**src/rtl/mem_pkg.sv**
```systemverilog
`default_nettype none
// +----------------------------------------------------------------------+
// | mem_pkg : shared widths, size encodings and FSM states for           |
// |           mem_access_unit.                                            |
// | Revision: 1.0                                                        |
// +----------------------------------------------------------------------+
package mem_pkg;

  localparam int AW = 32;
  localparam int DW = 32;

  localparam logic [1:0] SZ_BYTE = 2'b00;
  localparam logic [1:0] SZ_HALF = 2'b01;
  localparam logic [1:0] SZ_WORD = 2'b10;

  typedef enum logic [2:0] {
    S_IDLE   = 3'd0,
    S_RD     = 3'd1,
    S_RMW_RD = 3'd2,
    S_WR     = 3'd3,
    S_DONE   = 3'd4
  } state_t;

  // The reserved size code is reported the same way as a misaligned access.
  function automatic logic misaligned(input logic [1:0] size, input logic [1:0] lsb);
    case (size)
      SZ_BYTE: misaligned = 1'b0;
      SZ_HALF: misaligned = lsb[0];
      SZ_WORD: misaligned = |lsb;
      default: misaligned = 1'b1;
    endcase
  endfunction

endpackage
`default_nettype wire

```
**src/rtl/lane_merge.sv**
```systemverilog
`default_nettype none
// +----------------------------------------------------------------------+
// | lane_merge : little-endian byte/half insert for stores and           |
// |              extract + zero/sign extend for loads.                   |
// | Revision: 1.0                                                        |
// +----------------------------------------------------------------------+
module lane_merge
  import mem_pkg::*;
#(
  parameter int DW = 32
) (
  input  logic [DW-1:0] word,
  input  logic [DW-1:0] wdata,
  input  logic [1:0]    size,
  input  logic [1:0]    lsb,
  input  logic          sign_ext,
  output logic [DW-1:0] merged,
  output logic [DW-1:0] extracted
);

  logic [7:0]  w_byte;
  logic [15:0] w_half;

  assign w_byte = word[{lsb, 3'b000} +: 8];
  assign w_half = word[{lsb[1], 4'b0000} +: 16];

  always_comb begin
    merged = word;
    case (size)
      SZ_BYTE: merged[{lsb, 3'b000} +: 8]     = wdata[7:0];
      SZ_HALF: merged[{lsb[1], 4'b0000} +: 16] = wdata[15:0];
      default: merged = wdata;
    endcase
  end

  always_comb begin
    case (size)
      SZ_BYTE: extracted = {{(DW-8){sign_ext & w_byte[7]}}, w_byte};
      SZ_HALF: extracted = {{(DW-16){sign_ext & w_half[15]}}, w_half};
      default: extracted = word;
    endcase
  end

endmodule
`default_nettype wire

```
**src/rtl/mem_access_unit.sv**
```systemverilog
`default_nettype none
// +----------------------------------------------------------------------+
// | mem_access_unit : MEM-stage to word-wide data memory controller with |
// |                   sub-word read-modify-write stores.                 |
// | Revision: 1.0                                                        |
// +----------------------------------------------------------------------+
module mem_access_unit
  import mem_pkg::*;
#(
  parameter int AW = mem_pkg::AW,
  parameter int DW = mem_pkg::DW
) (
  input  logic          clk,
  input  logic          rst,
  input  logic          req_valid,
  input  logic          req_write,
  input  logic [1:0]    req_size,
  input  logic          req_signed,
  input  logic [AW-1:0] req_addr,
  input  logic [DW-1:0] req_wdata,
  output logic          stall,
  output logic          resp_valid,
  output logic [DW-1:0] resp_rdata,
  output logic          resp_err,
  output logic [AW-1:0] address,
  output logic [DW-1:0] writedata,
  output logic          memwrite,
  output logic          memread,
  input  logic [DW-1:0] readdata
);

  state_t        r_state;
  state_t        w_next;
  logic          r_err;
  logic [DW-1:0] r_rdata;
  logic [DW-1:0] r_wdata;
  logic          w_mis;
  logic          w_rd;
  logic          w_wr;
  logic          w_done;
  logic [DW-1:0] w_merged;
  logic [DW-1:0] w_extracted;

  assign w_mis = misaligned(req_size, req_addr[1:0]);

  lane_merge #(.DW(DW)) u_lane_merge (
    .word      (readdata),
    .wdata     (req_wdata),
    .size      (req_size),
    .lsb       (req_addr[1:0]),
    .sign_ext  (req_signed),
    .merged    (w_merged),
    .extracted (w_extracted)
  );

  always_ff @(posedge clk or posedge rst) begin
    if (rst) r_state <= S_IDLE;
    else     r_state <= w_next;
  end

  always_comb begin
    w_next = r_state;
    case (r_state)
      S_IDLE: begin
        if (req_valid) begin
          if (w_mis)                    w_next = S_DONE;
          else if (!req_write)          w_next = S_RD;
          else if (req_size == SZ_WORD) w_next = S_WR;
          else                          w_next = S_RMW_RD;
        end
      end
      S_RD:     w_next = S_DONE;
      S_RMW_RD: w_next = S_WR;
      S_WR:     w_next = S_DONE;
      default:  w_next = S_IDLE;
    endcase
  end

  // Strobes decode from state alone so reset drops them without a clock edge.
  always_comb begin
    w_rd   = (r_state == S_RD) || (r_state == S_RMW_RD);
    w_wr   = (r_state == S_WR);
    w_done = (r_state == S_DONE);
  end

  always_ff @(posedge clk or posedge rst) begin
    if (rst) begin
      r_err   <= 1'b0;
      r_rdata <= '0;
      r_wdata <= '0;
    end else begin
      case (r_state)
        S_IDLE: begin
          if (req_valid) begin
            r_err   <= w_mis;
            r_rdata <= '0;
            r_wdata <= req_wdata;
          end
        end
        S_RD:     r_rdata <= w_extracted;
        S_RMW_RD: r_wdata <= w_merged;
        default:  ;
      endcase
    end
  end

  assign memread    = w_rd;
  assign memwrite   = w_wr;
  assign resp_valid = w_done;
  assign resp_err   = w_done & r_err;
  assign resp_rdata = r_rdata;
  assign writedata  = r_wdata;
  assign address    = {req_addr[AW-1:2], 2'b00};
  assign stall      = req_valid & ~resp_valid;

endmodule
`default_nettype wire

```
**config.mk**
```make
export PLATFORM = ihp-sg13g2
export DESIGN_NAME = mem_access_unit
export DESIGN_NICKNAME = d
export VERILOG_FILES = /design/src/rtl/mem_pkg.sv /design/src/rtl/lane_merge.sv /design/src/rtl/mem_access_unit.sv
export SDC_FILE = /design/constraint.sdc
export NUM_CORES = 1
export LEC_CHECK = 0
export BUFFER_PORTS_ARGS = -buffer_cell sg13g2_buf_2
export CAP_MARGIN = 15
export CELL_PAD_IN_SITES_DETAIL_PLACEMENT = 0
export CELL_PAD_IN_SITES_GLOBAL_PLACEMENT = 1
export CORE_UTILIZATION = 37
export CTS_BUF_LIST = sg13g2_buf_8
export DETAILED_ROUTE_END_ITERATION = 10
export GPL_ROUTABILITY_DRIVEN = 0
export PLACE_DENSITY = 0.84
export SLEW_MARGIN = 20
export SYNTH_ARGS = -nofsm -noshare
export SYNTH_HDL_FRONTEND = slang
export SYNTH_SLANG_ARGS = --single-unit
export TNS_END_PERCENT = 100
```
**constraint.sdc**
```tcl
create_clock -name clk -period 1.95 [get_ports clk]
set_input_delay 0.195 -clock clk [delete_from_list [all_inputs] [get_ports clk]]
set_output_delay 0.195 -clock clk [all_outputs]
set_load 0.05 [all_outputs]
```
==> summary.md, run 1 <==
Dividing the detail-routed wire length by the instance count gives 35.2 µm. For the worst-skew pair, the clock arrives at the later sink with an insertion delay of 0.23 ns. The number of tapcells is 0. Setup slack on the worst reg-to-reg path comes out at 0.57 ns. After clock tree synthesis, the clock-pin slew on the worst setup and hold paths is 0.03 ns.

The tools report the footprint of the multi-input gates as 2920 µm². The most common cell in the synthesized netlist is sg13g2_a22oi_1. Highest-delay cell along the critical path: sg13g2_dfrbpq_1. The flow ran to the end, but the final reports show violations. By area the synthesized netlist is led by sg13g2_dfrbpq_1 48%, sg13g2_a22oi_1 14%, sg13g2_o21ai_1 6.7%, sg13g2_mux2_1 5.0%, sg13g2_buf_1 4.3%. After clock tree synthesis, the flow added hold-fix buffers numbering 0. The maximum number of buffers from clock root to sink was 2; the detailed-routing iteration count for the pre-antenna-repair pass was 4. Between clock sinks in the finished design, the worst skew comes to 0.00489 ns. Each instance of the synthesized netlist takes up on average 16.3 µm².

In the synthesized netlist the dominant register cell turns out to be sg13g2_dfrbpq_1. The total overflow left after global routing is 0. The endpoint identified for the worst register-to-register timing path is resp_rdata[4]. At the worst endpoint, the arrival time is 1.22 ns.

The run gives 1 as the count of warnings emitted by yosys. TritonCTS built the clock tree. The worst path needs 1.41 ns of the cycle, external delays included. Once the floorplan was initialized, standard cells occupied 38.5% of the core. For the pin with the worst max-slew slack, the measured transition is 0.431 ns. The number of antenna diodes in the final layout is 0. The number of antenna violations at the first check in global routing was 0.

The largest stage delay on the critical path was 0.21 ns; the count of buffers inserted at the top-level ports was 141. The static leakage came out at 643 nW. The die extent in x was 172 µm; the number of max-fanout violations in the final report was 1. The number of nets in the layout was 676. Static timing analysis puts the maximum clock frequency at 709 MHz. In the final timing run, aggregate negative setup slack is 0 ns. The tree is rooted in a sg13g2_buf_8.

The buffers inserted during post-CTS setup optimization is 0, and the total CTS buffers is 17. The floorplan has 35 rows. Counting every instance in the synthesized netlist gives 427.

The number of distinct library cells after synthesis is 31, and the count of H-tree levels built during CTS is 4. Global routing used 9.30% of the available tracks. The violation count after the first detailed-routing iteration is 354, and the area of the mapped netlist is 6950 µm².

Clock tree synthesis found a total of 68 sinks. The count of state elements after synthesis is 68. Summing all non-filler instances in the final layout gives an area of 8460 µm². Among cell families on the critical path, the largest total delay comes from buffers and inverters. The top cell type by area accounts for 48.0% of the synthesized area. Summing all flip-flop and latch instances after layout gives 3330 µm². The core area was 18000 µm²; the residual DRC count was 0. By count the netlist is led by 88 x sg13g2_a22oi_1, 68 x sg13g2_dfrbpq_1, 51 x sg13g2_o21ai_1. The tools report the count of antenna-violating nets left after detailed routing as 0. Measured against its own limit, the worst slew margin works out to 82.8%. The signal on the critical path passes through buf_1 -> nor2_2 -> nand2_1 -> buf_1 -> nand2_1 -> buf_2. The max-slew violation total from the final report was 0; the worst hold path stage count was 3.

The final reports fail on fanout limit. The total half-perimeter wirelength after legalization and detailed placement came out at 17000 µm. The via count of the first global-routing pass was 4044; the filler cell count in the final layout was 1113.

Hold timing on the final database bottoms out at a slack of 0.177 ns. Once the clock tree was built, the resizer swapped 0 gates to a different size. The top-level I/O count came out at 204. The critical path crosses 6 cells after its start point. The final hold violation count was 0. Setup repair after global routing left no endpoint under its margin.

The die is 172 µm tall. The tools report the destination of the worst hold path as r_state[1]. Data on the critical path is required at its endpoint by 1.75 ns. The cell count of the worst reg-to-reg path came out at 7.

The startpoint type of the worst setup path was a flip-flop. The worst hold path belongs to the class primary input to flip-flop. Of the synthesized area, sequential elements account for 48.0%. The via count came out at 3858.

Setup violations remaining at the end of the flow were counted as 0. The fraction of the cycle the final worst path needs came out at 72.4%. The critical path is of the flip-flop to output port type.

Worst voltage drop across the vdd grid: 11000 µV. The run gives 7990 µm² as the placed cell area. The cell type contributing the most total cell area after synthesis is sg13g2_dfrbpq_1. The tool flagged a number of max-cap violations equal to 0. Wires add up to 20500 µm. The startpoint identified for the worst register-to-register timing path is r_state[1]. The post-route netlist has 29.8% of its cells at a drive strength greater than 1. STA classifies the critical path endpoint as an output port. Using the TritonRoute via totals, the vias-per-cell ratio works out to 6.62.

Power spread over the standard cell area amounts to 809 nW/µm². In this run the worst path has a maximum fanout of 8. Together, buffers and inverters on the worst path number 3. The first global-routing pass estimated 29900 µm of wire. Entering global routing, the biggest net connects 17 pins. The worst hold path begins at req_write. The floorplan step defined a die boundary enclosing 29600 µm². Relative to the synthesized area, the layout overhead comes to 21.8%.
-- worst max-delay path by stage --
stage                     start             to  slack (ns)
finish               r_state[1]        memread        0.54
global route         r_state[1]        memread        0.44
CTS                  r_state[1]        memread        0.55
detailed placement  req_size[1]  writedata[28]        0.49
global placement    req_size[1]  writedata[26]        0.59
floorplan                   rst          r_err        0.36
-- registers in the layout (all words and copies together), names as in the netlist --
signal,flops
r_err,1
writedata,32
r_state,3
resp_rdata,32
-- worst min-delay path, stage by stage --
cell and delay (ns):
sg13g2_buf_2 0.07, sg13g2_a21oi_1 0.07, sg13g2_nor2b_1 0.04
-- cell type report --
cell class                      instances  area share (%)
Clock inverter                         12           0.772
Multi-Input combinational cell        278            34.5
Timing Repair Buffer                  189            19.3
Inverter                               17            1.12
Clock buffer                           17            4.74
Sequential cell                        68            39.4
Tie cell                                2           0.172
-- report_power, final --
group	internal (mW)	total, mW	switching (mW)
clock	0.652	1.07	0.416
combinational	0.812	2.76	1.94
sequential	2.78	3.02	0.243
-- cell usage in the layout (no fill, tap or decap), drive strengths merged --
cell,synthesis,final
a22oi,88,88
nor2,19,19
nor3,2,2
dfrbpq,68,68
a21oi,8,8
nor2b,8,8
or2,12,12
nand3,1,1
and2,11,11
nand2b,6,6
inv,17,29
buf,63,206
o21ai,51,51
tielo,1,2
a221oi,9,9
mux2,19,19
nand4,4,4
nand2,30,30
a21o,10,10
-- cells by family after synthesis --
| family | count (synthesis) | synth area share [%] |
|---|---|---|
| flops | 68 | 48.0 |
| simple gates | 93 | 11.7 |
| other cells | 1 | 0.105 |
| mux | 19 | 4.96 |
| compound gates | 166 | 25.3 |
| buf+inv | 80 | 9.96 |
-- layer usage --
metal	GRT usage [%]	up-vias	wire length, µm	share of wire (%)
Metal1	-	1879	-	-
Metal2	21.9	1851	9900	48
Metal3	15.8	128	9790	48
Metal4	0.153	0	855	4.2
Metal5	0	-	0	0
-- stage by stage --
step                      utilization [%]  total power, mW  setup slack [ns]  instances
final                                46.9             6.85             0.539        583
after global routing                 46.9             7.16             0.442        583
after CTS                            46.9             6.87             0.547        583
after detailed placement             44.3             5.79             0.493        554
after global placement               44.3             5.73             0.587        554
after floorplan                         -             4.99             0.359        428
Power figures use the tool's default switching activity.
==> run 2, diff against run 1 <==
ABC_AREA = 1   (was unset)
clock period = 1.4 ns   (was 1.95 ns; I/O delays follow)
==> run 2 against run 1 <==
Net effect: the run still ends with fanout limit unresolved; sequential power grew 39%; register-to-register slack worse by 0.42 ns; utilization is 0.62 points lower; final area is 16% higher; global-route usage shrank 0.25 points; combinational power rose by 48%; synthesized cell count up 57%; critical path depth up 1; clock skew grew 0.0046 ns; sequential share of layout area shrank 5.5 points; via count increased by 24%; largest cell class is now multi-input combinational cells.
==> summary.md, run 2 <==
The flow ran to the end, but the final reports show violations. The final reports fail on fanout limit. Most common cell in the synthesized netlist: sg13g2_nand2_1. Fraction of the cycle the final worst path needs: 89.3%. The run gives 272 (-23%) as the violation count after the first detailed-routing iteration. Setup repair after global routing left no endpoint under its margin. For the maximum number of buffers from clock root to sink, the log shows 2 (unchanged).

The total of endpoints with negative setup slack in the final report came out at 0 (unchanged). The run gives 46.3% (-0.62 points) as the final standard cell utilization of the core. The tools report the launching instance or port of the critical path as r_state[0]. The destination of the worst register-to-register timing path is writedata[20].

The number of antenna violations at the first check in global routing was 0 (unchanged); the number of nets in the layout was 931 (+38%). The achievable clock frequency was 799 MHz. The area added between synthesis and finish was 20.6%. The logs give 22 (-29%) for the number of distinct library cells after synthesis and 0 (unchanged) for the number of tapcells. The logs give 4 (unchanged) for the count of H-tree levels built during CTS and 9.78 mW (+43%) for the overall power of the completed layout.

The arrival time reported for the critical path endpoint came out at 1.36 ns (+0.14 ns). By area the synthesized netlist is led by sg13g2_dfrbpq_1 41%, sg13g2_nand2_1 19%, sg13g2_a21oi_1 7.6%, sg13g2_inv_1 5.7%, sg13g2_o21ai_1 4.8%. The global-route wire length before repair is 34100 µm (+14%), and the area of the mapped netlist is 8150 µm² (+17%). Die extent in x: 183 µm (+6.6%). The number of max-fanout violations in the final report was 1 (unchanged); the number of sinks driven by the clock tree was 68 (unchanged).

For the remaining max-slew budget at the tightest pin, the log shows 90.5% (+7.7 points). The diode insertion count for antenna repair was 0 (unchanged); the register-to-register setup slack was 0.15 ns (-0.42 ns). The run gives 0 (unchanged) as the final hold violation count. Count of state elements after synthesis: 68 (unchanged). The run gives 40.9% (-7.1 points) as the fraction of the yosys area taken by sequential cells. The buffers inserted during post-CTS setup optimization came out at 0 (unchanged). The cell count of the worst reg-to-reg path was 7 (unchanged); the detailed-routing iteration count for the pre-antenna-repair pass was 4 (unchanged).

The min-delay analysis places its worst path in the category primary input to flip-flop. The initial standard-cell utilization of the core is 38.4% (-0.15 points), and the aggregate negative setup slack is 0 ns (unchanged). The most common cell after layout, fill and taps aside is sg13g2_nand2_1. The source-to-sink clock delay at the later pin of the worst-skew pair was 0.24 ns (about the same). The core area is 21200 µm² (+18%). The post-synthesis instance total is 672 (+57%). The worst setup path is launched from a flip-flop. The clock tree root driver cell was sg13g2_buf_8. The worst clock skew was 0.00947 ns (+0.00458 ns); the total global routing overflow was 0 (unchanged). The tools report the via count as 4767 (+24%).

Top-area cell type share of the netlist area: 40.9% (-7.1 points). The residual DRC count came out at 0 (unchanged). The tools report the total routing usage reported by global routing as 9.05% (-0.25 points).

The detail-routed via count per cell works out to 5.69 (-14%). Subtracting the final worst setup slack from the clock period gives 1.25 ns. TritonCTS built the clock tree. For the largest net degree at the start of global routing, the log shows 17 (unchanged). Average wire per standard cell: 26.7 µm (-24%). The worst voltage drop across the vdd grid was 21400 µV (+94%). The count of buffers inserted at the top-level ports was 141 (unchanged); the count of hold buffers inserted by post-cts repair was 0 (unchanged). The die height is 183 µm (+6.6%), and the count of antenna-violating nets left after detailed routing is 0 (unchanged).

The count of warnings emitted by yosys was 1 (unchanged). The run gives 0 (unchanged) as the count of max-cap constraint violations. The transition at the pin with the smallest max-transition slack came out at 0.239 ns (-0.192 ns).

Clock-pin slew of the registers on the worst-case setup and hold paths: 0.03 ns (about the same). The critical path is of the flip-flop to flip-flop type. The share of layout cells above drive strength 1 came out at 23.0% (-6.8 points). Endpoint of the most critical setup path: writedata[20]. The required time reported for the critical path endpoint is 1.51 ns (-0.24 ns).

In this run the critical register-to-register path is launched from r_state[0]. The power per unit of standard cell area came out at 995 nW/µm² (+23%). The max-slew violation total from the final report came out at 0 (unchanged).

The total CTS buffers came out at 17 (unchanged). Ranked by instance count, the synthesized netlist is headed by 215 x sg13g2_nand2_1, 86 x sg13g2_inv_1, 68 x sg13g2_a21oi_1, 68 x sg13g2_dfrbpq_1, 46 x sg13g2_buf_1. For this run, the leading register cell type out of synthesis is sg13g2_dfrbpq_1.

Aggregate routed wire length: 22400 µm (+9.1%). The top-level I/O count was 204 (unchanged). Static leakage: 749 nW (+17%). The mean post-synth cell area is 12.1 µm² (-25%).

In the layout the commonest cells are 215 x sg13g2_nand2_1, 148 x sg13g2_buf_2, 97 x sg13g2_inv_1. STA classifies the critical path endpoint as a flip-flop. For the total half-perimeter wirelength after legalization and detailed placement, the log shows 18900 µm (+11%). The run gives 33600 µm² (+14%) as the overall die area. The via count of the first global-routing pass was 5015 (+24%); the quantity of gates resized following cts was 0 (unchanged).

The highest fanout seen on the critical path works out to 8 (unchanged). The cell type contributing the most total cell area after synthesis was sg13g2_dfrbpq_1. The run gives 38 (+8.6%) as the row count. The final worst hold slack is 0.115 ns (-0.0613 ns).
==> run 2: changes by cell type after synthesis, sizes merged, moves of 4 or more <==
cell	before	now
a221oi	9	0
mux2	19	0
nand2	30	226
inv	17	92
and2	11	4
a22oi	88	21
or2	12	0
a21oi	8	70
nor2	19	14
nand2b	6	33
o21ai	51	43
nand3	1	28
nand4	4	0
a21o	10	0
==> run 2: layer usage <==
metal | global-route usage (%) | wire length (µm)
Metal4 | 0.481 | 850
Metal2 | 22.1 | 11400
Metal3 | 14.5 | 10200
Metal5 | 0 | 0
==> run 2: report_power, final <==
| part | internal, mW | switching [mW] | total, mW |
|---|---|---|---|
| clock | 0.908 | 0.591 | 1.50 |
| sequential | 3.90 | 0.294 | 4.19 |
| combinational | 1.21 | 2.87 | 4.08 |
| total | 6.02 | 3.75 | 9.78 |
==> run 2: area by class of cell <==
class                   count  area, µm²
fillers                  1391      11400
multi-input cells         447       3730
flip-flops and latches     68       3330
repair buffers            200       1770
inverters                  92        521
clock buffers              17        401
clock inverters            12       65.3
tie cells                   2       14.5
==> run 2: metrics by stage <==
step | worst slack [ns] | cells | cell area [µm²]
2_1_floorplan | 0.0774 | 673 | 8160
3_3_place_gp | 0.184 | 808 | 9360
3_5_place_dp | 0.147 | 809 | 9360
4_1_cts | 0.140 | 838 | 9830
5_1_grt | 0.0382 | 838 | 9830
6_report | 0.149 | 838 | 9830
==> run 2: how the worst min path moves through the flow <==
| stage | from | end | slack, ns | cells past startpoint |
|---|---|---|---|---|
| finish | req_write | r_state[1] | 0.12 | 3 |
| global route | req_write | r_state[1] | 0.11 | 3 |
| CTS | req_write | r_state[1] | 0.10 | 3 |
| detailed placement | req_addr[14] | address[14] | 0.28 | 0 |
| global placement | req_addr[14] | address[14] | 0.28 | 0 |
| floorplan | req_write | r_state[1] | 0.25 | 2 |
==> run 2: worst max-delay path, cell delays in order, from the launching register on <==
cell,delay (ns)
sg13g2_dfrbpq_1,0.19
sg13g2_nor2_2,0.11
sg13g2_nand2_2,0.12
sg13g2_nor2_1,0.20
sg13g2_inv_2,0.15
sg13g2_buf_1,0.18
sg13g2_a21oi_1,0.11
sg13g2_a21oi_1,0.07
==> run 2: cell families (layout without fill, tap and decap cells) <==
| kind of cell | count (synthesis) | after routing | share of synthesized area [%] |
|---|---|---|---|
| AND/OR/NAND/NOR | 313 | 313 | 30.2 |
| buffers and inverters | 156 | 321 | 13.3 |
| flip-flops | 68 | 68 | 40.9 |
| AO/OA/AOI/OAI | 134 | 134 | 15.5 |
| other | 1 | 2 | 0.0891 |
